The PDK used here is ASAP7 with modified .lib files: the timing, capacitance and power values were changed, while the .lef, .gds and wire RC files are unchanged. All results below are for the modified .lib, and differ from what the original PDK gives.

File: config.mk
export PLATFORM = asap7
export DESIGN_NAME = decimal_keypad_debouncer
export DESIGN_NICKNAME = d
export VERILOG_FILES = /design/src/rtl/decimal_keypad_pkg.sv /design/src/rtl/sync_2ff.sv /design/src/rtl/decimal_keypad_debouncer.sv
export SDC_FILE = /design/constraint.sdc
export NUM_CORES = 1
export LEC_CHECK = 0
export ABC_AREA = 1
export BC_NLDM_LIB_FILES = /design/modified/asap7sc7p5t_AO_RVT_FF_nldm_211120.lib /design/modified/asap7sc7p5t_INVBUF_RVT_FF_nldm_220122.lib /design/modified/asap7sc7p5t_OA_RVT_FF_nldm_211120.lib /design/modified/asap7sc7p5t_SIMPLE_RVT_FF_nldm_211120.lib /design/modified/asap7sc7p5t_SEQ_RVT_FF_nldm_220123.lib
export CAP_MARGIN = 40
export CORE_ASPECT_RATIO = 2
export CORE_MARGIN = 1.2
export CORE_UTILIZATION = 50
export CORNER = BC
export CTS_CLUSTER_DIAMETER = 40
export DETAILED_ROUTE_END_ITERATION = 10
export DONT_BUFFER_PORTS = 1
export HOLD_SLACK_MARGIN = 3.0
export MAX_ROUTING_LAYER = M5
export PLACE_DENSITY = 0.68
export SETUP_SLACK_MARGIN = 2.0
export SYNTH_ARGS = -nofsm -noshare
export SYNTH_HDL_FRONTEND = slang
export SYNTH_SLANG_ARGS = --single-unit
File: constraint.sdc
# times in ps, capacitances in fF
create_clock -name clk -period 380 [get_ports clk]
set_input_delay 76 -clock clk [delete_from_list [all_inputs] [get_ports clk]]
set_output_delay 76 -clock clk [all_outputs]
set_load 2 [all_outputs]
File: src/rtl/decimal_keypad_pkg.sv
// rtl/decimal_keypad_pkg.sv - shared types and helpers for the decimal keypad debouncer
// Purpose: key vector width, FSM state type, counter width helper.
// Ports: none (package).
package decimal_keypad_pkg;

  localparam int KEY_W = 10;

  typedef enum logic {
    ST_IDLE = 1'b0,
    ST_HELD = 1'b1
  } state_t;

  // Width of a counter that must reach cycles-1; never narrower than 1 bit.
  function automatic int cnt_w(input int cycles);
    return (cycles > 2) ? $clog2(cycles) : 1;
  endfunction

endpackage

File: src/rtl/sync_2ff.sv
// rtl/sync_2ff.sv - two-flop synchronizer for an asynchronous vector
// Purpose: brings asynchronous lines into the clk domain.
// Ports:
//   clk   - sampling clock
//   rst_n - asynchronous active-low reset, clears both stages to 0
//   din   - asynchronous input vector
//   dout  - synchronized vector, two clk edges behind din
module sync_2ff #(
  parameter int WIDTH = 1
) (
  input  logic             clk,
  input  logic             rst_n,
  input  logic [WIDTH-1:0] din,
  output logic [WIDTH-1:0] dout
);

  logic [WIDTH-1:0] meta;

  always_ff @(posedge clk or negedge rst_n) begin
    if (!rst_n) begin
      meta <= '0;
      dout <= '0;
    end else begin
      meta <= din;
      dout <= meta;
    end
  end

endmodule

File: src/rtl/decimal_keypad_debouncer.sv
// rtl/decimal_keypad_debouncer.sv - synchronizes and debounces 10 decimal key lines
// Purpose: clean registered key vector plus one-cycle press/release strobes.
// Ports:
//   clk            - clock, all state changes on the rising edge
//   rst_n          - asynchronous active-low reset
//   key_raw[9:0]   - raw bouncing key lines, bit i = digit i, 1 = pressed
//   d[9:0]         - debounced key vector for the downstream encoder
//   valid          - d is nonzero
//   press          - one-cycle strobe when a key press is accepted
//   release_strobe - one-cycle strobe when d returns to zero
//                    ("release" is a reserved word, hence the longer name)
// Optional feature: define KEYPAD_AUTOREPEAT_EN to re-assert press every
// REPEAT_CYCLES cycles while a nonzero d is held unchanged.
module decimal_keypad_debouncer
  import decimal_keypad_pkg::*;
#(
  parameter int DEBOUNCE_CYCLES = 16,
  parameter int REPEAT_CYCLES   = 64
) (
  input  logic             clk,
  input  logic             rst_n,
  input  logic [KEY_W-1:0] key_raw,
  output logic [KEY_W-1:0] d,
  output logic             valid,
  output logic             press,
  output logic             release_strobe
);

  localparam int              CNT_W   = cnt_w(DEBOUNCE_CYCLES);
  localparam logic [CNT_W-1:0] CNT_MAX = CNT_W'(DEBOUNCE_CYCLES - 1);

  if (DEBOUNCE_CYCLES < 2 || REPEAT_CYCLES < 2) begin : g_param_check
    $error("decimal_keypad_debouncer: DEBOUNCE_CYCLES and REPEAT_CYCLES must be >= 2");
  end

  logic [KEY_W-1:0] s;
  logic [KEY_W-1:0] cand;
  logic [CNT_W-1:0] cnt;
  logic             accept;
  logic             repeat_due;
  state_t           state;
  state_t           state_next;
  logic             press_next;
  logic             release_next;

  sync_2ff #(.WIDTH(KEY_W)) u_sync (
    .clk   (clk),
    .rst_n (rst_n),
    .din   (key_raw),
    .dout  (s)
  );

  // Accept wins over a simultaneous change of s: the settled candidate goes
  // out first and the new value opens its window on the following edge.
  assign accept = (cnt == CNT_MAX) && (cand != d);

  always_ff @(posedge clk or negedge rst_n) begin
    if (!rst_n) begin
      cand <= '0;
      cnt  <= '0;
      d    <= '0;
    end else if (accept) begin
      d <= cand;
    end else if (s != cand) begin
      cand <= s;
      cnt  <= '0;
    end else if (cnt != CNT_MAX) begin
      cnt <= cnt + 1'b1;
    end
  end

`ifdef KEYPAD_AUTOREPEAT_EN
  localparam int              RPT_W   = cnt_w(REPEAT_CYCLES);
  localparam logic [RPT_W-1:0] RPT_MAX = RPT_W'(REPEAT_CYCLES - 1);

  logic [RPT_W-1:0] rpt;

  // Phase is zero on the edge d takes a new nonzero value, so the wrap
  // lands exactly REPEAT_CYCLES edges after the press or rollover.
  always_ff @(posedge clk or negedge rst_n) begin
    if (!rst_n) begin
      rpt <= '0;
    end else if (state != ST_HELD || accept || rpt == RPT_MAX) begin
      rpt <= '0;
    end else begin
      rpt <= rpt + 1'b1;
    end
  end

  assign repeat_due = (state == ST_HELD) && !accept && (rpt == RPT_MAX);
`else
  assign repeat_due = 1'b0;
`endif

  always_comb begin
    state_next   = state;
    press_next   = 1'b0;
    release_next = 1'b0;
    case (state)
      ST_IDLE: begin
        if (accept && cand != '0) begin
          state_next = ST_HELD;
          press_next = 1'b1;
        end
      end
      ST_HELD: begin
        if (accept) begin
          // A nonzero cand here is a rollover: d changes, no strobe.
          if (cand == '0) begin
            state_next   = ST_IDLE;
            release_next = 1'b1;
          end
        end else if (repeat_due) begin
          press_next = 1'b1;
        end
      end
      default: state_next = ST_IDLE;
    endcase
  end

  always_ff @(posedge clk or negedge rst_n) begin
    if (!rst_n) begin
      state          <= ST_IDLE;
      press          <= 1'b0;
      release_strobe <= 1'b0;
    end else begin
      state          <= state_next;
      press          <= press_next;
      release_strobe <= release_next;
    end
  end

  assign valid = |d;

endmodule
File: asap7_excerpts/config.mk
# Some lines of asap7/config.mk
# A value set with ?= is a default, which the design's own settings replace.
export DONT_USE_CELLS          = *x1p*_ASAP7* *xp*_ASAP7*
export DONT_USE_CELLS          += SDF* ICG*
export IO_PLACER_H             ?= M4
export IO_PLACER_V             ?= M5
export PLACE_DENSITY ?= 0.60
export MIN_ROUTING_LAYER       ?= M2
export MIN_CLK_ROUTING_LAYER   ?= M4
export MAX_ROUTING_LAYER       ?= M7
File: asap7_excerpts/tech.lef
# Some lines of asap7/lef/asap7_tech_1x_201209.lef
LAYER M1
  TYPE ROUTING ;
  DIRECTION VERTICAL ;
  PITCH 0.036 ;
  WIDTH 0.018 ;
END M1
LAYER M2
  TYPE ROUTING ;
  DIRECTION HORIZONTAL ;
  WIDTH 0.018 ;
  PITCH 0.045 0.036 ;
END M2
LAYER M3
  TYPE ROUTING ;
  DIRECTION VERTICAL ;
  PITCH 0.036 ;
  WIDTH 0.018 ;
END M3
LAYER M4
  TYPE ROUTING ;
  DIRECTION HORIZONTAL ;
  PITCH 0.048 ;
  WIDTH 0.024 ;
END M4
LAYER M5
  TYPE ROUTING ;
  DIRECTION VERTICAL ;
  PITCH 0.048 ;
  WIDTH 0.024 ;
END M5
LAYER M6
  TYPE ROUTING ;
  DIRECTION HORIZONTAL ;
  PITCH 0.064 ;
  WIDTH 0.032 ;
END M6
LAYER M7
  TYPE ROUTING ;
  DIRECTION VERTICAL ;
  PITCH 0.064 ;
  WIDTH 0.032 ;
  TYPE ROUTING ;
  DIRECTION VERTICAL ;
END M7
# Some lines of asap7/lef/asap7sc7p5t_28_R_1x_220121a.lef
SITE asap7sc7p5t
  CLASS CORE ;
  SIZE 0.054 BY 0.270 ;
END asap7sc7p5t
File: asap7_excerpts/setRC.tcl
# Some lines of asap7/setRC.tcl
# kohm/um and fF/um, for estimates until the routed wires are extracted.
set_layer_rc -layer M2 -resistance 4.62311E-02 -capacitance 1.84542E-01
set_layer_rc -layer M3 -resistance 3.63251E-02 -capacitance 1.53955E-01
set_layer_rc -layer M4 -resistance 2.03083E-02 -capacitance 1.89434E-01
set_layer_rc -layer M5 -resistance 1.93005E-02 -capacitance 1.71593E-01
set_layer_rc -layer M6 -resistance 1.18619E-02 -capacitance 1.76146E-01
set_layer_rc -layer M7 -resistance 1.25311E-02 -capacitance 1.47030E-01
set_wire_rc -signal -resistance 3.23151E-02 -capacitance 1.73323E-01
set_wire_rc -clock -resistance 5.13971E-02 -capacitance 1.44549E-01
File: asap7_excerpts/modified/cells.lib
/* modified .lib: these are not the original PDK's values */
/* Excerpt of the modified library that the flow read. Cells: for some kinds of gate, the type with
   the most total area after synthesis (run 1). Some cells of the worst setup path after synthesis
   (run 1) are included. Some of that path's arcs have their delay table, with only the index points
   near the path's slews and loads. Where several tables fit an arc's edges, the slowest sets its
   delay; tables that set no delay on this path are left out. The other tables are samples, cut to
   their first index points. Units and nominal conditions, the same in each file, are given once.
   Everything else is left out. */
/* /design/modified/asap7sc7p5t_AO_RVT_FF_nldm_211120.lib (modified) */
library (asap7sc7p5t_AO_RVT_FF_nldm_211120) {
  delay_model : table_lookup;
  capacitive_load_unit (1,ff);
  leakage_power_unit : "1pW";
  time_unit : "1ps";
  voltage_unit : "1V";
  nom_voltage : 0.77;
  lu_table_template (delay_template_7x7_x1) {
    variable_1 : input_net_transition;
    variable_2 : total_output_net_capacitance;
  }
  cell (AOI21x1_ASAP7_75t_R) {
    area : 0.11664;
    leakage_power () {
      value : 84.8322;
    }
    pin (Y) {
      direction : output;
      function : "(!A1 * !B) + (!A2 * !B)";
      timing () {
        related_pin : "A1";
        timing_sense : negative_unate;
        timing_type : combinational;
        cell_rise (delay_template_7x7_x1) {
          index_1 ("5, 10, 20");
          index_2 ("0.36, 0.72, 1.44");
          values ( \
            "8.77317, 10.2964, 13.1988", \
            "10.1553, 11.8487, 14.8013", \
            "12.0462, 13.9961, 17.4773" \
          );
        }
      }
    }
    pin (A1) {
      direction : input;
      capacitance : 1.43816;
    }
    pin (A2) {
      direction : input;
      capacitance : 1.26413;
    }
    pin (B) {
      direction : input;
      capacitance : 1.44028;
    }
  }
}
/* /design/modified/asap7sc7p5t_INVBUF_RVT_FF_nldm_220122.lib (modified) */
library (asap7sc7p5t_INVBUF_RVT_FF_nldm_211120) {
  lu_table_template (delay_template_7x7_x1) {
    variable_1 : input_net_transition;
    variable_2 : total_output_net_capacitance;
  }
  power_lut_template (power_template_7x7_x1) {
    variable_1 : input_transition_time;
    variable_2 : total_output_net_capacitance;
  }
  cell (BUFx12f_ASAP7_75t_R) {
    area : 0.26244;
    leakage_power () {
      value : 876.725;
    }
    pin (Y) {
      direction : output;
      function : "A";
      timing () {
        related_pin : "A";
        timing_sense : positive_unate;
        timing_type : combinational;
        cell_fall (delay_template_7x7_x1) {
          index_1 ("20, 40, 80");
          index_2 ("5.76, 11.52, 23.04, 46.08");
          values ( \
            "27.4895, 30.361, 35.1762, 43.6429", \
            "34.5956, 37.6144, 42.589, 51.2032", \
            "44.6077, 47.8001, 53.0524, 61.9258" \
          );
        }
      }
    }
    pin (A) {
      direction : input;
      capacitance : 2.47166;
    }
  }
  cell (INVx1_ASAP7_75t_R) {
    area : 0.04374;
    leakage_power () {
      value : 32.29;
    }
    pin (Y) {
      direction : output;
      function : "!A";
      internal_power () {
        related_pin : "A";
        rise_power (power_template_7x7_x1) {
          index_1 ("5, 10, 20");
          index_2 ("0.72, 1.44");
          values ( \
            "0.118647, 0.122195", \
            "0.114236, 0.116372", \
            "0.115777, 0.116611" \
          );
        }
      }
    }
    pin (A) {
      direction : input;
      capacitance : 0.820459;
    }
  }
  cell (INVx2_ASAP7_75t_R) {
    area : 0.05832;
    pin (Y) {
      direction : output;
      function : "!A";
      timing () {
        related_pin : "A";
        timing_sense : negative_unate;
        timing_type : combinational;
        cell_fall (delay_template_7x7_x1) {
          index_1 ("5, 10, 20");
          index_2 ("1.44, 2.88");
          values ( \
            "3.98209, 5.52193", \
            "4.97412, 6.85323", \
            "6.25478, 8.76263" \
          );
        }
      }
    }
    pin (A) {
      direction : input;
      capacitance : 1.58454;
    }
  }
}
/* /design/modified/asap7sc7p5t_SIMPLE_RVT_FF_nldm_211120.lib (modified) */
library (asap7sc7p5t_SIMPLE_RVT_FF_nldm_250407) {
  lu_table_template (delay_template_7x7) {
    variable_1 : input_net_transition;
    variable_2 : total_output_net_capacitance;
  }
  power_lut_template (power_template_7x7) {
    variable_1 : input_transition_time;
    variable_2 : total_output_net_capacitance;
  }
  cell (AND4x1_ASAP7_75t_R) {
    area : 0.10206;
    cell_leakage_power : 105.269;
    leakage_power () {
      value : 105.269;
    }
    pin (Y) {
      direction : output;
      function : "(A * B * C * D)";
      timing () {
        related_pin : "A";
        timing_sense : positive_unate;
        timing_type : combinational;
        cell_rise (delay_template_7x7) {
          index_1 ("5, 10");
          index_2 ("0.72, 1.44");
          values ( \
            "27.7901, 32.0026", \
            "29.4802, 33.6908" \
          );
        }
      }
    }
    pin (A) {
      direction : input;
      capacitance : 0.618135;
    }
    pin (B) {
      direction : input;
      capacitance : 0.577027;
    }
    pin (C) {
      direction : input;
      capacitance : 0.575384;
    }
    pin (D) {
      direction : input;
      capacitance : 0.592253;
    }
  }
  cell (NAND2x1_ASAP7_75t_R) {
    area : 0.08748;
    cell_leakage_power : 73.753;
    leakage_power () {
      value : 73.753;
    }
    pin (Y) {
      direction : output;
      function : "(!A) + (!B)";
      timing () {
        related_pin : "B";
        timing_sense : negative_unate;
        timing_type : combinational;
        cell_rise (delay_template_7x7) {
          index_1 ("10, 20");
          index_2 ("0.72, 1.44, 2.88, 5.76");
          values ( \
            "7.56975, 9.6189, 13.4735, 20.9806", \
            "9.74481, 12.4548, 16.7469, 24.2678" \
          );
        }
      }
      internal_power () {
        related_pin : "B";
        rise_power (power_template_7x7) {
          index_1 ("5, 10, 20");
          index_2 ("0.72, 1.44, 2.88");
          values ( \
            "0.189064, 0.206708, 0.222852", \
            "0.172438, 0.187746, 0.205551", \
            "0.16656, 0.175718, 0.188003" \
          );
        }
      }
    }
    pin (A) {
      direction : input;
      capacitance : 1.03582;
    }
    pin (B) {
      direction : input;
      capacitance : 1.03733;
    }
  }
  cell (NOR2x1_ASAP7_75t_R) {
    area : 0.08748;
    cell_leakage_power : 79.3601;
    leakage_power () {
      value : 79.3601;
    }
    pin (Y) {
      direction : output;
      function : "(!A * !B)";
    }
    pin (A) {
      direction : input;
      capacitance : 1.20928;
    }
    pin (B) {
      direction : input;
      capacitance : 1.22565;
    }
  }
  cell (NOR2x2_ASAP7_75t_R) {
    area : 0.1458;
    pin (Y) {
      direction : output;
      function : "(!A * !B)";
      timing () {
        related_pin : "B";
        timing_sense : negative_unate;
        timing_type : combinational;
        cell_rise (delay_template_7x7) {
          index_1 ("5, 10");
          index_2 ("1.44, 2.88");
          values ( \
            "6.21196, 8.2309", \
            "7.62996, 9.7711" \
          );
        }
      }
    }
    pin (A) {
      direction : input;
      capacitance : 2.34022;
    }
    pin (B) {
      direction : input;
      capacitance : 2.4715;
    }
  }
  cell (OR4x1_ASAP7_75t_R) {
    area : 0.10206;
    cell_leakage_power : 91.5087;
    leakage_power () {
      value : 91.5087;
    }
    pin (Y) {
      direction : output;
      function : "(A) + (B) + (C) + (D)";
      timing () {
        related_pin : "A";
        timing_sense : positive_unate;
        timing_type : combinational;
        cell_rise (delay_template_7x7) {
          index_1 ("5, 10, 20");
          index_2 ("0.72, 1.44, 2.88");
          values ( \
            "12.6871, 15.3066, 20.2193", \
            "14.4998, 17.1225, 22.0496", \
            "16.9987, 19.6736, 24.6427" \
          );
        }
      }
    }
    pin (A) {
      direction : input;
      capacitance : 0.591237;
    }
    pin (B) {
      direction : input;
      capacitance : 0.552281;
    }
    pin (C) {
      direction : input;
      capacitance : 0.551101;
    }
    pin (D) {
      direction : input;
      capacitance : 0.567399;
    }
  }
  cell (TIEHIx1_ASAP7_75t_R) {
    area : 0.04374;
    cell_leakage_power : 1.20214;
    leakage_power () {
      value : 1.20214;
    }
    pin (H) {
      direction : output;
      function : "1";
    }
  }
  cell (XNOR2x2_ASAP7_75t_R) {
    area : 0.16038;
    pin (Y) {
      direction : output;
      function : "(A * B) + (!A * !B)";
      timing () {
        related_pin : "B";
        timing_sense : negative_unate;
        timing_type : combinational;
        when : "!A";
        cell_fall (delay_template_7x7) {
          index_1 ("20, 40");
          index_2 ("1.44, 2.88");
          values ( \
            "31.821, 34.8005", \
            "34.8603, 37.8125" \
          );
        }
      }
    }
    pin (A) {
      direction : input;
      capacitance : 1.27704;
    }
    pin (B) {
      direction : input;
      capacitance : 1.19692;
    }
  }
  cell (XOR2x2_ASAP7_75t_R) {
    area : 0.16038;
    cell_leakage_power : 167.183;
    leakage_power () {
      value : 167.183;
    }
    pin (Y) {
      direction : output;
      function : "(A * !B) + (!A * B)";
    }
    pin (A) {
      direction : input;
      capacitance : 1.17507;
    }
    pin (B) {
      direction : input;
      capacitance : 1.27645;
    }
  }
}
/* /design/modified/asap7sc7p5t_SEQ_RVT_FF_nldm_220123.lib (modified) */
library (asap7sc7p5t_SEQ_RVT_FF_nldm_220123) {
  lu_table_template (delay_template_7x7) {
    variable_1 : input_net_transition;
    variable_2 : total_output_net_capacitance;
  }
  power_lut_template (passive_power_template_7x1) {
    variable_1 : input_transition_time;
  }
  cell (DFFASRHQNx1_ASAP7_75t_R) {
    area : 0.37908;
    leakage_power () {
      value : 202.111;
    }
    pin (QN) {
      direction : output;
      function : "IQN";
      timing () {
        related_pin : "CLK";
        timing_sense : non_unate;
        timing_type : rising_edge;
        cell_rise (delay_template_7x7) {
          index_1 ("5, 10");
          index_2 ("1.44, 2.88, 5.76, 11.52");
          values ( \
            "43.7139, 50.0098, 60.4621, 78.2421", \
            "45.3611, 51.6601, 62.1102, 79.9302" \
          );
        }
      }
    }
    pin (CLK) {
      direction : input;
      capacitance : 0.603782;
      internal_power () {
        when : "(!D * !RESETN * !SETN * !QN)";
        rise_power (passive_power_template_7x1) {
          index_1 ("5, 10");
          values ( \
            "0.424815, 0.418668" \
          );
        }
      }
    }
    pin (D) {
      direction : input;
      capacitance : 0.748115;
    }
    pin (RESETN) {
      direction : input;
      capacitance : 0.963491;
    }
    pin (SETN) {
      direction : input;
      capacitance : 1.39735;
    }
    ff (IQN,IQNN) {
      clear : "!SETN";
      clocked_on : "CLK";
      next_state : "!D";
      preset : "!RESETN";
    }
  }
}
# results with the modified .lib
* Word-level counts from Yosys, hierarchy flattened
Cells that the tools add are included.
** Storage, ports and cells
- Register bits :: 47
- Input bits :: 12
- Word-level logic and storage cells :: 33
** Cells by class
- Add/subtract/negate cells :: 1
- Eq/ne operators :: 4
- Mux-type cells :: 10
- Bitwise operators :: 2
- Reduce and logical (&&, ||, !) cells :: 8
** Operator list (number)
- != test 10 bit :: 2
- zero test 10 bit :: 1
- nonzero test 10 bit :: 1
- OR reduction 10 bit :: 1
- two-way mux 4 bit :: 2
- two-way mux 1 bit :: 6
- adder 4 x 1 -> 4 bit, second input constant :: 1
- == test 4 bit, second input constant :: 1
- != test 4 bit, second input constant :: 1
- case mux 1 bit (2 select lines) :: 2
- AND reduction 2 bit :: 2
- logical AND 1 bit :: 2
- inverter 1 bit :: 2
- nonzero test 2 bit :: 1

* Longest topological paths before layout
Gate-level depths: netlist (run 1).
- Word-level depth :: 5
- Gate-level depth with buffers :: 11
- Depth with buffers taken out :: 10

* Hierarchy
From an unflattened synthesis (run 1), not the netlist that was laid out.
** Unflattened totals
- Cells, all modules :: 242
- Area total of the unflattened synthesis :: 38.506 µm²
** Modules (own cells, without submodules)
- decimal_keypad_debouncer :: instances 1, cells each 201, area an instance 29.714 µm², seq. area each 10.235 µm²
- sync_2ff :: instances 1, cells each 41, area an instance 8.792 µm², seq. area each 7.582 µm²

* Worst setup path after synthesis (run 1)
No wires, ideal clock.
- Path kind :: register to register
- Start :: register cand[2]
- End :: register d[8]
- Library setup time :: 15.9 ps
- Arrival :: 212.7 ps
- Required time :: 364.1 ps
- Setup slack :: 151.4 ps
- Stages on the path, launching flop included :: 10
- Path buffers :: 1
- Clock period less this slack :: 228.6 ps
- Cells stage by stage :: DFFASRHQNx1 > XNOR2x2 > NAND2x2 > NOR2x2 > NAND3x2 > NAND2x2 > BUFx12f > NAND2x1 > INVx2 > NOR2x2
** Between the ends
- Longest elaborated chain between the ends :: 2
** Ends and longest elaborated chain
- start, declared :: line decimal_keypad_debouncer.sv:37 : logic [KEY_W-1:0] cand;
- start signal, assigned :: line decimal_keypad_debouncer.sv:65 : cand <= s;
- != test 10 bit :: line decimal_keypad_debouncer.sv:55 : assign accept = (cnt == CNT_MAX) && (cand != d);
- logical AND 1 bit :: line decimal_keypad_debouncer.sv:55
- end signal, assigned :: line decimal_keypad_debouncer.sv:63 : d <= cand;
- end, declared :: line decimal_keypad_debouncer.sv:23 : output logic [KEY_W-1:0] d,
No other way between the ends.
A chain may end at the register's enable or synchronous reset.

* Worst setup path in the final report (run 1)
- Start :: register d[7]
- End :: output port valid
** Between the ends
- Longest elaborated chain between the ends :: 1
** Ends and longest elaborated chain
- OR reduction 10 bit :: line decimal_keypad_debouncer.sv:133 : assign valid = |d;
- end, declared :: line decimal_keypad_debouncer.sv:24 : output logic valid,
No other way between the ends.

* The excerpt's cells in the synthesized netlist (run 1)
** Cells by type
- DFFASRHQNx1 :: number 47, area of all instances 17.817 µm²
- NAND2x1 :: number 37, area of all instances 3.237 µm²
- INVx1 :: number 51, area of all instances 2.231 µm²
- XOR2x2 :: number 12, area of all instances 1.925 µm²
- NOR2x1 :: number 19, area of all instances 1.662 µm²
- NOR2x2 :: number 9, area of all instances 1.312 µm²
- XNOR2x2 :: number 7, area of all instances 1.123 µm²
- BUFx12f :: number 3, area of all instances 0.787 µm²
- INVx2 :: number 6, area of all instances 0.350 µm²
- OR4x1 :: number 3, area of all instances 0.306 µm²
- AOI21x1 :: number 2, area of all instances 0.233 µm²
- AND4x1 :: number 2, area of all instances 0.204 µm²
- TIEHIx1 :: number 1, area of all instances 0.044 µm²
- types not in the excerpt (8) :: number 35, area of all instances 5.730 µm²
- all cells :: number 234, area of all instances 36.960 µm²

* Cell delays on the worst setup path before layout (run 1)
No wires, ideal clock.
** Launch
- Path kind :: register to register
- Launch clock arrival :: 0.0 ps
** Arcs
- DFFASRHQNx1 :: timing arc CLK to QN, transitions rise to rise, input slew 0.0 ps, fanout 4, output load 4.14 fF, cell delay 52.9 ps, arrival at the output 52.9 ps
- XNOR2x2 :: timing arc B to Y, transitions rise to fall, input slew 37.4 ps, fanout 1, output load 2.13 fF, cell delay 35.9 ps, arrival at the output 88.8 ps
- NAND2x2 :: timing arc B to Y, transitions fall to rise, input slew 12.3 ps, fanout 1, output load 2.47 fF, cell delay 9.8 ps, arrival at the output 98.6 ps
- NOR2x2 :: timing arc B to Y, transitions rise to fall, input slew 12.6 ps, fanout 1, output load 2.42 fF, cell delay 9.3 ps, arrival at the output 107.9 ps
- NAND3x2 :: timing arc C to Y, transitions fall to rise, input slew 12.1 ps, fanout 2, output load 3.46 fF, cell delay 15.8 ps, arrival at the output 123.7 ps
- NAND2x2 :: timing arc B to Y, transitions rise to fall, input slew 20.6 ps, fanout 10, output load 15.76 fF, cell delay 23.9 ps, arrival at the output 147.6 ps
- BUFx12f :: timing arc A to Y, transitions fall to fall, input slew 39.1 ps, fanout 10, output load 13.68 fF, cell delay 38.2 ps, arrival at the output 185.8 ps
- NAND2x1 :: timing arc B to Y, transitions fall to rise, input slew 18.7 ps, fanout 1, output load 1.58 fF, cell delay 12.5 ps, arrival at the output 198.3 ps
- INVx2 :: timing arc A to Y, transitions rise to fall, input slew 19.1 ps, fanout 1, output load 2.47 fF, cell delay 7.9 ps, arrival at the output 206.2 ps
- NOR2x2 :: timing arc B to Y, transitions fall to rise, input slew 9.4 ps, fanout 1, output load 0.75 fF, cell delay 6.5 ps, arrival at the output 212.7 ps
** End of the path
- Arrival :: 212.7 ps
- Required time :: 364.1 ps
- Setup slack :: 151.4 ps

# results with the modified .lib
==> run summary, run 1 <==
### GRT
- global route total overflow: 0
- global-route track usage on M4: 2.18%
- maximum number of pins on one net before global-route repair: 48
- M3 capacity usage during global routing: 13.9%
- number of global-route vias before repair: 1,958
- Top Usage Layer GRT: M3
- GR Util All Layers: 7.62%
- M2 track utilization from global routing: 9.83%
- wire length of the first global-routing pass: 882 microns

### Logic synthesis
- ranking of synthesized cells by area: DFFASRHQNx1_ASAP7_75t_R, NAND2x1_ASAP7_75t_R, NAND3x1_ASAP7_75t_R, INVx1_ASAP7_75t_R, XOR2x2_ASAP7_75t_R
- cell taking the most area after synthesis: DFFASRHQNx1_ASAP7_75t_R
- top cell type's share of synthesized area: 48.2%
- share of flip-flops with an asynchronous set or reset after synthesis: 100%
- post-synthesis instance area: 37.0 sq um
- synthesized netlist cell count: 234
- total number of yosys warnings: 1
- flops & latches, synth: 47
- Mapped Avg Cell Area: 0.158 sq um
- most frequent cells after synthesis: INVx1_ASAP7_75t_R, DFFASRHQNx1_ASAP7_75t_R, NAND2x1_ASAP7_75t_R, NAND3x1_ASAP7_75t_R, NOR2x1_ASAP7_75t_R
- fraction of the yosys area taken by sequential cells: 48.2%
- predominant post-synthesis flop cell: DFFASRHQNx1_ASAP7_75t_R
- most common cell in the netlist: INVx1_ASAP7_75t_R
- Netlist cell types: 21

### STA
- setup repair after global routing missed its margin: false
- Final setup viols: 0
- Slew @ Worst Pin: 123 ps
- post-layout min period: 312 ps
- Worst Skew: 4.42 ps
- number of hold-slack violations in the final timing report: 0
- max-slew violation total from the final report: 0
- relative slew slack: 61.4%
- Max Clk Rate: 3200 MHz
- final critical-path setup slack: 67.8 ps
- post-route fraction of the period consumed by the critical path: 82.2%
- total negative slack for setup checks: 0 ps

### Worst setup path
- Worst Setup SP: d[7]$_DFFE_PN0P_
- startpoint class of the critical path: register
- worst path arrival time: 236 ps
- Crit Path Category: register to output port
- launch instance of the worst register-to-register path: cand[8]$_DFFE_PN0P_
- Data required, critical path: 304 ps
- Critical Path End Type: output port
- endpoint of the worst setup timing path: valid
- worst reg-to-reg setup slack: 94 ps
- path depth of the worst reg2reg path: 9
- capture instance of the worst register-to-register path: d[3]$_DFFE_PN0P_
- CP max FO: 3

### Die
- floorplan row count: 44
- die outline width: 8.48 microns
- DIE HEIGHT: 14.6 microns
- initial cell density of the core: 51.9%
- Core ar.: 71.2 sq um
- die outline area: 123 sq um
- I/O pin cnt: 25

### Power
- sw power: 99.8 uW
- Cell Pwr Density: 7780 nW/um^2
- part of the total power dissipated in sequential elements: 52.7%
- clock share of power: 34.5%
- Sw Share: 29.6%
- P_leak: 0.0234 uW
- worst vdd ir: 0.00316 V
- Power Internal: 238 uW
- Comb power frac: 12.8%

### CTS
- clock insertion delay at the later pin of the skew report: 74 ps
- H-tree level count: 2
- Post-CTS Repair Setup Buffers: 0
- CTS Hold Buffers Added: 21
- clk buf depth: 2
- clock tree from TritonCTS: built
- clock transition time at the flip-flop clock pins of the worst setup and hold paths: 35 ps
- total clock sinks: 47
- number of buffers added by the clock tree synthesis step: 5
- clock root buffer master: BUFx4_ASAP7_75t_R

### Route
- initial DRC count: 16
- Total Routed Length: 522 microns
- number of iterations in the first detailed-routing pass: 2
- residual antenna-violating net count after detailed routing: 0
- DRC violations left: 0
- vias after detailed routing: 1,879
- per-cell via count in the routed design: 4.77
- detail-routed net length per standard cell: 1.32 microns

### Finish
- fraction of layout instances using a drive strength above 1: 24.2%
- utilization of the core after routing: 60.9%
- P&R area growth vs syn: 17.4%
- fin nets: 318
- number of diodes added for antenna fixing: 0
- number of filler instances in the final layout: 393

### Placed design
- HPWL after DPL: 406 microns
- count of port buffers added during placement: 0
- placer congestion estimate: 0.516
- pre-CTS setup slack: 99.1 ps

### Hold path
- Tightest Hold Check Type: input port to async pin

### Outcome
- result of the run: finished clean

### Job
- number of maximum-capacitance violations: 0

-- stage by stage --
step / hold WS, ps / instances / total power [uW] / instance area [sq um]
floorplan: 33.3 / 280 / 215 / 39.0
global placement: 33.3 / 366 / 217 / 40.8
detailed placement: 33.5 / 366 / 218 / 40.8
CTS: 17.0 / 394 / 340 / 43.4
global route: 12.9 / 394 / 346 / 43.4
finish: 11.5 / 394 / 337 / 43.4
-- worst max-delay path: stages, from the launching register on --
cell and delay (ps):
DFFASRHQNx1_ASAP7_75t_R 66, INVx1_ASAP7_75t_R 18, OR4x1_ASAP7_75t_R 39, OR4x1_ASAP7_75t_R 39
-- power by group through the flow --
stage / Sequential (uW) / Clock [uW] / Combinational [uW]
2_1_floorplan: 182 / 0 / 33.0
3_3_place_gp: 183 / 0 / 34.5
3_5_place_dp: 183 / 0 / 34.7
4_1_cts: 178 / 118 / 43.5
5_1_grt: 178 / 122 / 45.5
6_report: 178 / 116 / 43.3
-- sequential cells by signal, indices dropped and copies added (netlist names) --
signal          count
state               1
cnt                 4
cand               10
press               1
d                  10
release_strobe      1
u_sync.meta        10
u_sync.dout        10
-- how the worst min path moves through the flow --
stage | to | slack (ps) | cells after the start
2_1_floorplan | u_sync.dout[0]$_DFF_PN0_ | 33 | 1
3_3_place_gp | u_sync.dout[5]$_DFF_PN0_ | 33 | 1
3_5_place_dp | u_sync.dout[0]$_DFF_PN0_ | 34 | 1
4_1_cts | d[0]$_DFFE_PN0P_ | 17 | 1
5_1_grt | d[0]$_DFFE_PN0P_ | 13 | 1
6_report | d[0]$_DFFE_PN0P_ | 12 | 1
-- placed cells by master, fill, tap and decap left out --
master                   count
BUFx4_ASAP7_75t_R            5
NOR2x2_ASAP7_75t_R           9
NAND3x1_ASAP7_75t_R         20
INVx1_ASAP7_75t_R           51
TIEHIx1_ASAP7_75t_R         47
XNOR2x1_ASAP7_75t_R          2
INVx2_ASAP7_75t_R            6
XNOR2x2_ASAP7_75t_R          7
AND3x2_ASAP7_75t_R           1
NAND3x2_ASAP7_75t_R          1
AOI21x1_ASAP7_75t_R          2
NOR3x2_ASAP7_75t_R           1
NOR2x1_ASAP7_75t_R          19
OR4x1_ASAP7_75t_R            3
INVx4_ASAP7_75t_R            1
DFFASRHQNx1_ASAP7_75t_R     47
BUFx6f_ASAP7_75t_R           1
BUFx2_ASAP7_75t_R           20
NAND2x1_ASAP7_75t_R         37
NAND2x2_ASAP7_75t_R          7
BUFx8_ASAP7_75t_R            1
NOR3x1_ASAP7_75t_R           2
AND4x1_ASAP7_75t_R           2
XOR2x2_ASAP7_75t_R          12
BUFx3_ASAP7_75t_R            1
BUFx16f_ASAP7_75t_R          1
-- cell type report --
class	instances	area, sq um	share of cell area, %
Sequential cell	47	17.8	41.1
Multi-Input combinational cell	125	15.6	35.9
Inverter	57	2.58	5.95
Tap cell	88	2.57	5.91
Tie cell	47	2.06	4.74
Timing Repair Buffer	23	1.87	4.30
Clock buffer	6	0.831	1.92
Clock inverter	1	0.0875	0.202
-- cell families (layout without fill, tap and decap cells) --
| kind of cell | Yosys count | in the layout | synth area share (%) |
|---|---|---|---|
| other cells | 1 | 47 | 0.118 |
| buf+inv | 61 | 87 | 9.51 |
| simple gates | 102 | 102 | 32.3 |
| flops | 47 | 47 | 48.2 |
| xor+xnor | 21 | 21 | 9.19 |
| compound gates | 2 | 2 | 0.631 |
-- layer usage --
| metal | vias to the layer above | wire [microns] |
|---|---|---|
| M5 | 0 | 14 |
| M6 | 0 | 0 |
| M4 | 12 | 37 |
| M3 | 65 | 312 |
| M2 | 1035 | 157 |
| M7 | - | 0 |
| M1 | 767 | - |
Power figures use the tool's default switching activity.
==> run 2, diff against run 1 <==
--- a/config.mk
+++ b/config.mk
@@ -17,7 +17,7 @@
 export DONT_BUFFER_PORTS = 1
 export HOLD_SLACK_MARGIN = 3.0
 export MAX_ROUTING_LAYER = M5
-export PLACE_DENSITY = 0.68
+export PLACE_DENSITY = 0.7
 export SETUP_SLACK_MARGIN = 2.0
 export SYNTH_ARGS = -nofsm -noshare
 export SYNTH_HDL_FRONTEND = slang
==> constraint.sdc (replaced) <==
# times in ps, capacitances in fF
create_clock -name clk -period 259 [get_ports clk]
set_input_delay 51.8 -clock clk [delete_from_list [all_inputs] [get_ports clk]]
set_output_delay 51.8 -clock clk [all_outputs]
set_load 2 [all_outputs]
# results with the modified .lib
==> run summary, run 2 (synthesized netlist as in run 1, its figures left out) <==
### Outcome
- result of the run: finished, violations left
- failing checks: setup timing

### Die
- die outline area: 123 sq um, unchanged
- Core ar.: 71.2 sq um, unchanged
- DIE HEIGHT: 14.6 microns, unchanged
- floorplan row count: 44, unchanged
- die outline width: 8.48 microns, unchanged
- I/O pin cnt: 25, unchanged
- initial cell density of the core: 51.9%, unchanged

### Power
- total power: 533 uW, +58%
- Sw Share: 27.8%, -1.8 points
- Power Internal: 385 uW, +62%
- sw power: 148 uW, +48%
- part of the total power dissipated in sequential elements: 48.9%, -3.8 points
- clock share of power: 38.5%, +4.0 points
- Cell Pwr Density: 11,500 nW/um^2, +48%
- worst vdd ir: 0.00311 V, -1.7%
- Comb power frac: 12.5%, -0.3 points
- P_leak: 0.0308 uW, +32%

### GRT
- global route total overflow: 0, unchanged
- maximum number of pins on one net before global-route repair: 48, unchanged
- GR Util All Layers: 8.05%, +0.43 points
- wire length of the first global-routing pass: 934 microns, +5.9%
- number of global-route vias before repair: 2,018, +3.1%

### STA
- number of hold-slack violations in the final timing report: 0, unchanged
- setup repair after global routing missed its margin: true
- final worst hold slack: 8.02 ps, -3.51 ps
- final critical-path setup slack: -16.0 ps, -83.8 ps
- post-layout min period: 275 ps
- Max Clk Rate: 3640 MHz
- relative slew slack: 65.6%, +4.2 points
- max-slew violation total from the final report: 0, unchanged
- Slew @ Worst Pin: 110 ps, -13.5 ps
- post-route fraction of the period consumed by the critical path: 106%
- Final setup viols: 1, +1
- Worst Skew: 4.89 ps, +0.476 ps

### Route
- vias after detailed routing: 2,039, +8.5%
- M3 wire len: 317 microns, +1.6%
- residual antenna-violating net count after detailed routing: 0, unchanged
- Total Routed Length: 550 microns, +5.4%
- routed wl M4: 40 microns, +8.1%
- DRC violations left: 0, unchanged
- detail-routed net length per standard cell: 1.30 microns, -2.1%
- total routed wire length on the M2 layer: 176 microns, +12%
- number of iterations in the first detailed-routing pass: 2, unchanged
- initial DRC count: 15, -1
- per-cell via count in the routed design: 4.81, +0.84%

### Worst setup path
- Critical Path End Type: output port
- Crit path max-delay family: simple AND/OR/NAND/NOR gates
- worst path arrival time: 223 ps, -13 ps
- CP max-delay cell: DFFASRHQNx1_ASAP7_75t_R
- cells along the critical path: INVx1 -> OR4x1 -> OR4x1
- cell repeated most along the worst path: OR4x1_ASAP7_75t_R
- Crit Path Category: register to output port
- Data required, critical path: 207 ps, -97 ps
- CP Buf/Inv Count: 1, unchanged
- CP max FO: 2, -1
- biggest cell delay along the critical path: 56 ps, -10 ps
- startpoint class of the critical path: register
- worst reg-to-reg setup slack: 11 ps, -83 ps

### Finish
- number of filler instances in the final layout: 379, -3.6%
- area of all placed cells without fillers: 46.5 sq um, +7.1%
- fraction of layout instances using a drive strength above 1: 31.0%, +6.8 points
- most used cells in the layout excluding fill and tap cells: INVx1_ASAP7_75t_R, DFFASRHQNx1_ASAP7_75t_R, TIEHIx1_ASAP7_75t_R
- utilization of the core after routing: 65.2%, +4.3 points
- most common cell after layout, fill and taps aside: INVx1_ASAP7_75t_R
- fin nets: 347, +9.1%
- P&R area growth vs syn: 25.7%
- number of diodes added for antenna fixing: 0, unchanged

### Placed design
- placer congestion estimate: 0.514, -0.39%
- HPWL after DPL: 406 microns, about the same
- count of port buffers added during placement: 0, unchanged
- dpl cell area: 41.4 sq um, +1.4%
- pre-CTS setup slack: 20.4 ps, -78.7 ps

### CTS
- clock insertion delay at the later pin of the skew report: 75 ps, about the same
- H-tree level count: 2, unchanged
- clock tree from TritonCTS: built
- number of buffers added by the clock tree synthesis step: 5, unchanged
- total clock sinks: 47, unchanged
- clk buf depth: 2, unchanged
- clock transition time at the flip-flop clock pins of the worst setup and hold paths: 36 ps, about the same
- clock root buffer master: BUFx4_ASAP7_75t_R

### Hold path
- Tightest Hold Check Type: input port to async pin

### Job
- number of maximum-capacitance violations: 0, unchanged

[run 2: cell types whose count changed in the layout (fill, tap and decap cells not counted), sizes merged]
cell,change
INV,-1
BUF,+30
NAND2,+1
[run 2: final cells by class]
cell class	count	area (sq um)	area share, %
clock buffers	8	1.25	2.70
tie cells	47	2.06	4.43
flip-flops and latches	47	17.8	38.4
inverters	57	2.58	5.56
well taps	88	2.57	5.52
repair buffers	51	4.45	9.57
multi-input cells	126	15.7	33.9
[run 2: per-stage QoR]
stage | setup TNS (ps) | instances
after floorplan | 0 | 280
after global placement | 0 | 371
after detailed placement | 0 | 371
after CTS | -16.2 | 416
after global routing | -22.6 | 424
final | -16.0 | 424
[run 2: repair_timing]
action                     CTS  global route
setup endpoints to repair    1            19
setup buffers                5             7
pin swaps                    2             2
cloned                       0             1
hold endpoints to repair    57             0
hold buffers                32             0
[run 2: path summary, 6_finish.rpt]
kind	startpoint	endpoint	depth (start not counted)
setup / recovery	d[9]$_DFFE_PN0P_	valid	3
hold / removal	rst_n	u_sync.meta[5]$_DFF_PN0_	2
setup reg to reg	d[9]$_DFFE_PN0P_	d[8]$_DFFE_PN0P_	10
hold reg to reg	u_sync.meta[0]$_DFF_PN0_	u_sync.dout[0]$_DFF_PN0_	1
max in group asynchronous	rst_n	u_sync.dout[1]$_DFF_PN0_	2
min in group clk	key_raw[4]	u_sync.meta[4]$_DFF_PN0_	3
[run 2: worst reg2reg max path: cells and delay by family (launching register included)]
kind          cells  stage delay [ps]
buf+inv           3               71
xor+xnor          1               31
simple gates      6               77
flops             1               56
[run 2: power groups by stage]
stage | logic (uW) | registers, uW | clock network, uW
after global placement | 50.5 | 268 | 0
after detailed placement | 50.8 | 268 | 0
after global routing | 70.1 | 262 | 215
after floorplan | 48.4 | 267 | 0
final | 66.7 | 261 | 206
after CTS | 66.6 | 261 | 208
[run 2: routing by layer]
layer | up-vias | track usage (%) | share of wire (%)
M7 | - | - | 0
M6 | 0 | - | 0
M5 | 0 | 2.46 | 2.7
M4 | 12 | 2.11 | 7.3
M3 | 71 | 13.6 | 58
M2 | 1129 | 11.7 | 32
M1 | 827 | - | -
==> run 3, diff against run 2 <==
--- a/config.mk
+++ b/config.mk
@@ -10,14 +10,13 @@
 export CAP_MARGIN = 40
 export CORE_ASPECT_RATIO = 2
 export CORE_MARGIN = 1.2
-export CORE_UTILIZATION = 50
+export CORE_UTILIZATION = 25
 export CORNER = BC
 export CTS_CLUSTER_DIAMETER = 40
 export DETAILED_ROUTE_END_ITERATION = 10
 export DONT_BUFFER_PORTS = 1
 export HOLD_SLACK_MARGIN = 3.0
 export MAX_ROUTING_LAYER = M5
-export PLACE_DENSITY = 0.7
 export SETUP_SLACK_MARGIN = 2.0
 export SYNTH_ARGS = -nofsm -noshare
 export SYNTH_HDL_FRONTEND = slang
# results with the modified .lib
==> run summary, run 3 (synthesized netlist as in run 1, its figures left out) <==
### Die
- Core ar.: 145 sq um, +100%
- die outline area: 215 sq um, +75%
- DIE HEIGHT: 19.6 microns, +35%
- floorplan row count: 63, +43%
- die outline width: 11.0 microns, +30%
- initial cell density of the core: 25.5%, -26 points
- I/O pin cnt: 25, unchanged

### STA
- post-layout min period: 275 ps, +0.325 ps
- total negative slack for setup checks: -17.7 ps, -1.68 ps
- Slew @ Worst Pin: 111 ps, +0.580 ps
- post-route fraction of the period consumed by the critical path: 106%, +0.13 points
- final critical-path setup slack: -16.3 ps, -0.325 ps
- setup repair after global routing missed its margin: true
- number of hold-slack violations in the final timing report: 0, unchanged
- max-slew violation total from the final report: 0, unchanged
- Final setup viols: 3, +2
- relative slew slack: 65.5%, -0.18 points
- Worst Skew: 4.51 ps, -0.382 ps
- Max Clk Rate: 3630 MHz, -0.12%

### GRT
- number of global-route vias before repair: 2,079, +3.0%
- wire length of the first global-routing pass: 993 microns, +6.3%
- global route total overflow: 0, unchanged
- maximum number of pins on one net before global-route repair: 48, unchanged
- GR Util All Layers: 4.76%, -3.3 points

### CTS
- clock tree from TritonCTS: built
- total clock sinks: 47, unchanged
- clock transition time at the flip-flop clock pins of the worst setup and hold paths: 36 ps, about the same
- number of buffers added by the clock tree synthesis step: 5, unchanged
- clk buf depth: 2, unchanged
- clock insertion delay at the later pin of the skew report: 75 ps, about the same
- H-tree level count: 2, unchanged
- clock root buffer master: BUFx4_ASAP7_75t_R

### Route
- number of iterations in the first detailed-routing pass: 2, unchanged
- initial DRC count: 18, +3
- detail-routed net length per standard cell: 1.37 microns, +5.4%
- per-cell via count in the routed design: 4.49, -6.6%
- DRC violations left: 0, unchanged
- residual antenna-violating net count after detailed routing: 0, unchanged
- vias after detailed routing: 2,053, +0.69%
- Total Routed Length: 625 microns, +14%

### Finish
- area used by multi-input combinational logic: 15.6 sq um, -0.93%
- number of diodes added for antenna fixing: 0, unchanged
- fin nets: 343, -1.2%
- most used cells in the layout excluding fill and tap cells: INVx1_ASAP7_75t_R, DFFASRHQNx1_ASAP7_75t_R, TIEHIx1_ASAP7_75t_R
- most common cell after layout, fill and taps aside: INVx1_ASAP7_75t_R
- fraction of layout instances using a drive strength above 1: 29.9%, -1.0 points
- register area: 17.8 sq um, unchanged
- number of filler instances in the final layout: 700, +85%
- P&R area growth vs syn: 27.9%
- area of all placed cells without fillers: 47.3 sq um, +1.8%

### Job
- number of maximum-capacitance violations: 0, unchanged

### Worst setup path
- startpoint class of the critical path: register
- CP max FO: 2, unchanged
- Crit Path Category: register to output port
- Critical Path End Type: output port
- worst path arrival time: 224 ps, about the same
- Data required, critical path: 207 ps, about the same

### Outcome
- result of the run: finished, violations left
- failing checks: setup timing

### Power
- P_leak: 0.0313 uW, +1.7%
- Cell Pwr Density: 10,600 nW/um^2, -7.6%
- total power: 502 uW, -6.0%
- worst vdd ir: 0.00293 V, -5.6%

### Placed design
- count of port buffers added during placement: 0, unchanged
- HPWL after DPL: 450 microns, +11%
- dpl cell area: 42.3 sq um, +2.3%
- placer congestion estimate: 0.551, +7.2%
- pre-CTS setup slack: 17.4 ps, -3.02 ps

### Hold path
- Tightest Hold Check Type: input port to async pin

[run 3: final timing paths]
kind	start	endpoint	slack [ps]	cells past startpoint
max	d[7]$_DFFE_PN0P_	valid	-16	3
min	rst_n	u_sync.meta[1]$_DFF_PN0_	10	2
max reg2reg	d[7]$_DFFE_PN0P_	d[9]$_DFFE_PN0P_	-1	10
min reg2reg	u_sync.meta[5]$_DFF_PN0_	u_sync.dout[5]$_DFF_PN0_	34	1
max in group asynchronous	rst_n	cnt[2]$_DFFE_PN0P_	211	2
min in group clk	key_raw[6]	u_sync.meta[6]$_DFF_PN0_	18	3
[run 3: critical path, cell delays in order (launching register included)]
cell and delay, ps:
DFFASRHQNx1_ASAP7_75t_R 56, INVx1_ASAP7_75t_R 14, OR4x1_ASAP7_75t_R 38, OR4x1_ASAP7_75t_R 40
[run 3: timing repair]
item,4_1_cts,5_1_grt
endpoints found under the hold margin,57,0
pin swaps,0,4
hold buffers,32,0
cloned,0,2
setup buffers,7,2
setup endpoints to repair,1,19
[run 3: cell type report]
cell class	count	share of cell area, %
clock buffer	6	1.76
clock inverter	1	0.185
inverter	57	5.46
multi-input combinational	125	33.0
sequential	47	37.7
tap	126	7.77
tie	47	4.35
timing repair buffer	48	9.84
[run 3: where the power goes]
group / switching [uW] / internal [uW] / total [uW]
registers: 9.37 / 252 / 261
logic: 37.3 / 29.3 / 66.6
clock network: 104 / 70.0 / 174
[run 3: stage by stage]
stage / cells / utilization, % / hold slack, ps
5_1_grt: 457 / 32.6 / 7.53
6_report: 457 / 32.6 / 9.82
3_3_place_gp: 407 / 29.2 / 33.7
2_1_floorplan: 280 / - / 33.3
3_5_place_dp: 407 / 29.2 / 33.6
4_1_cts: 453 / 31.9 / 12.6
[run 3: layer usage]
layer	GRT usage (%)	routed length (microns)
M2	6.31	201
M3	8.60	368
M4	1.38	39
M5	1.27	16
M6	-	0
M7	-	0
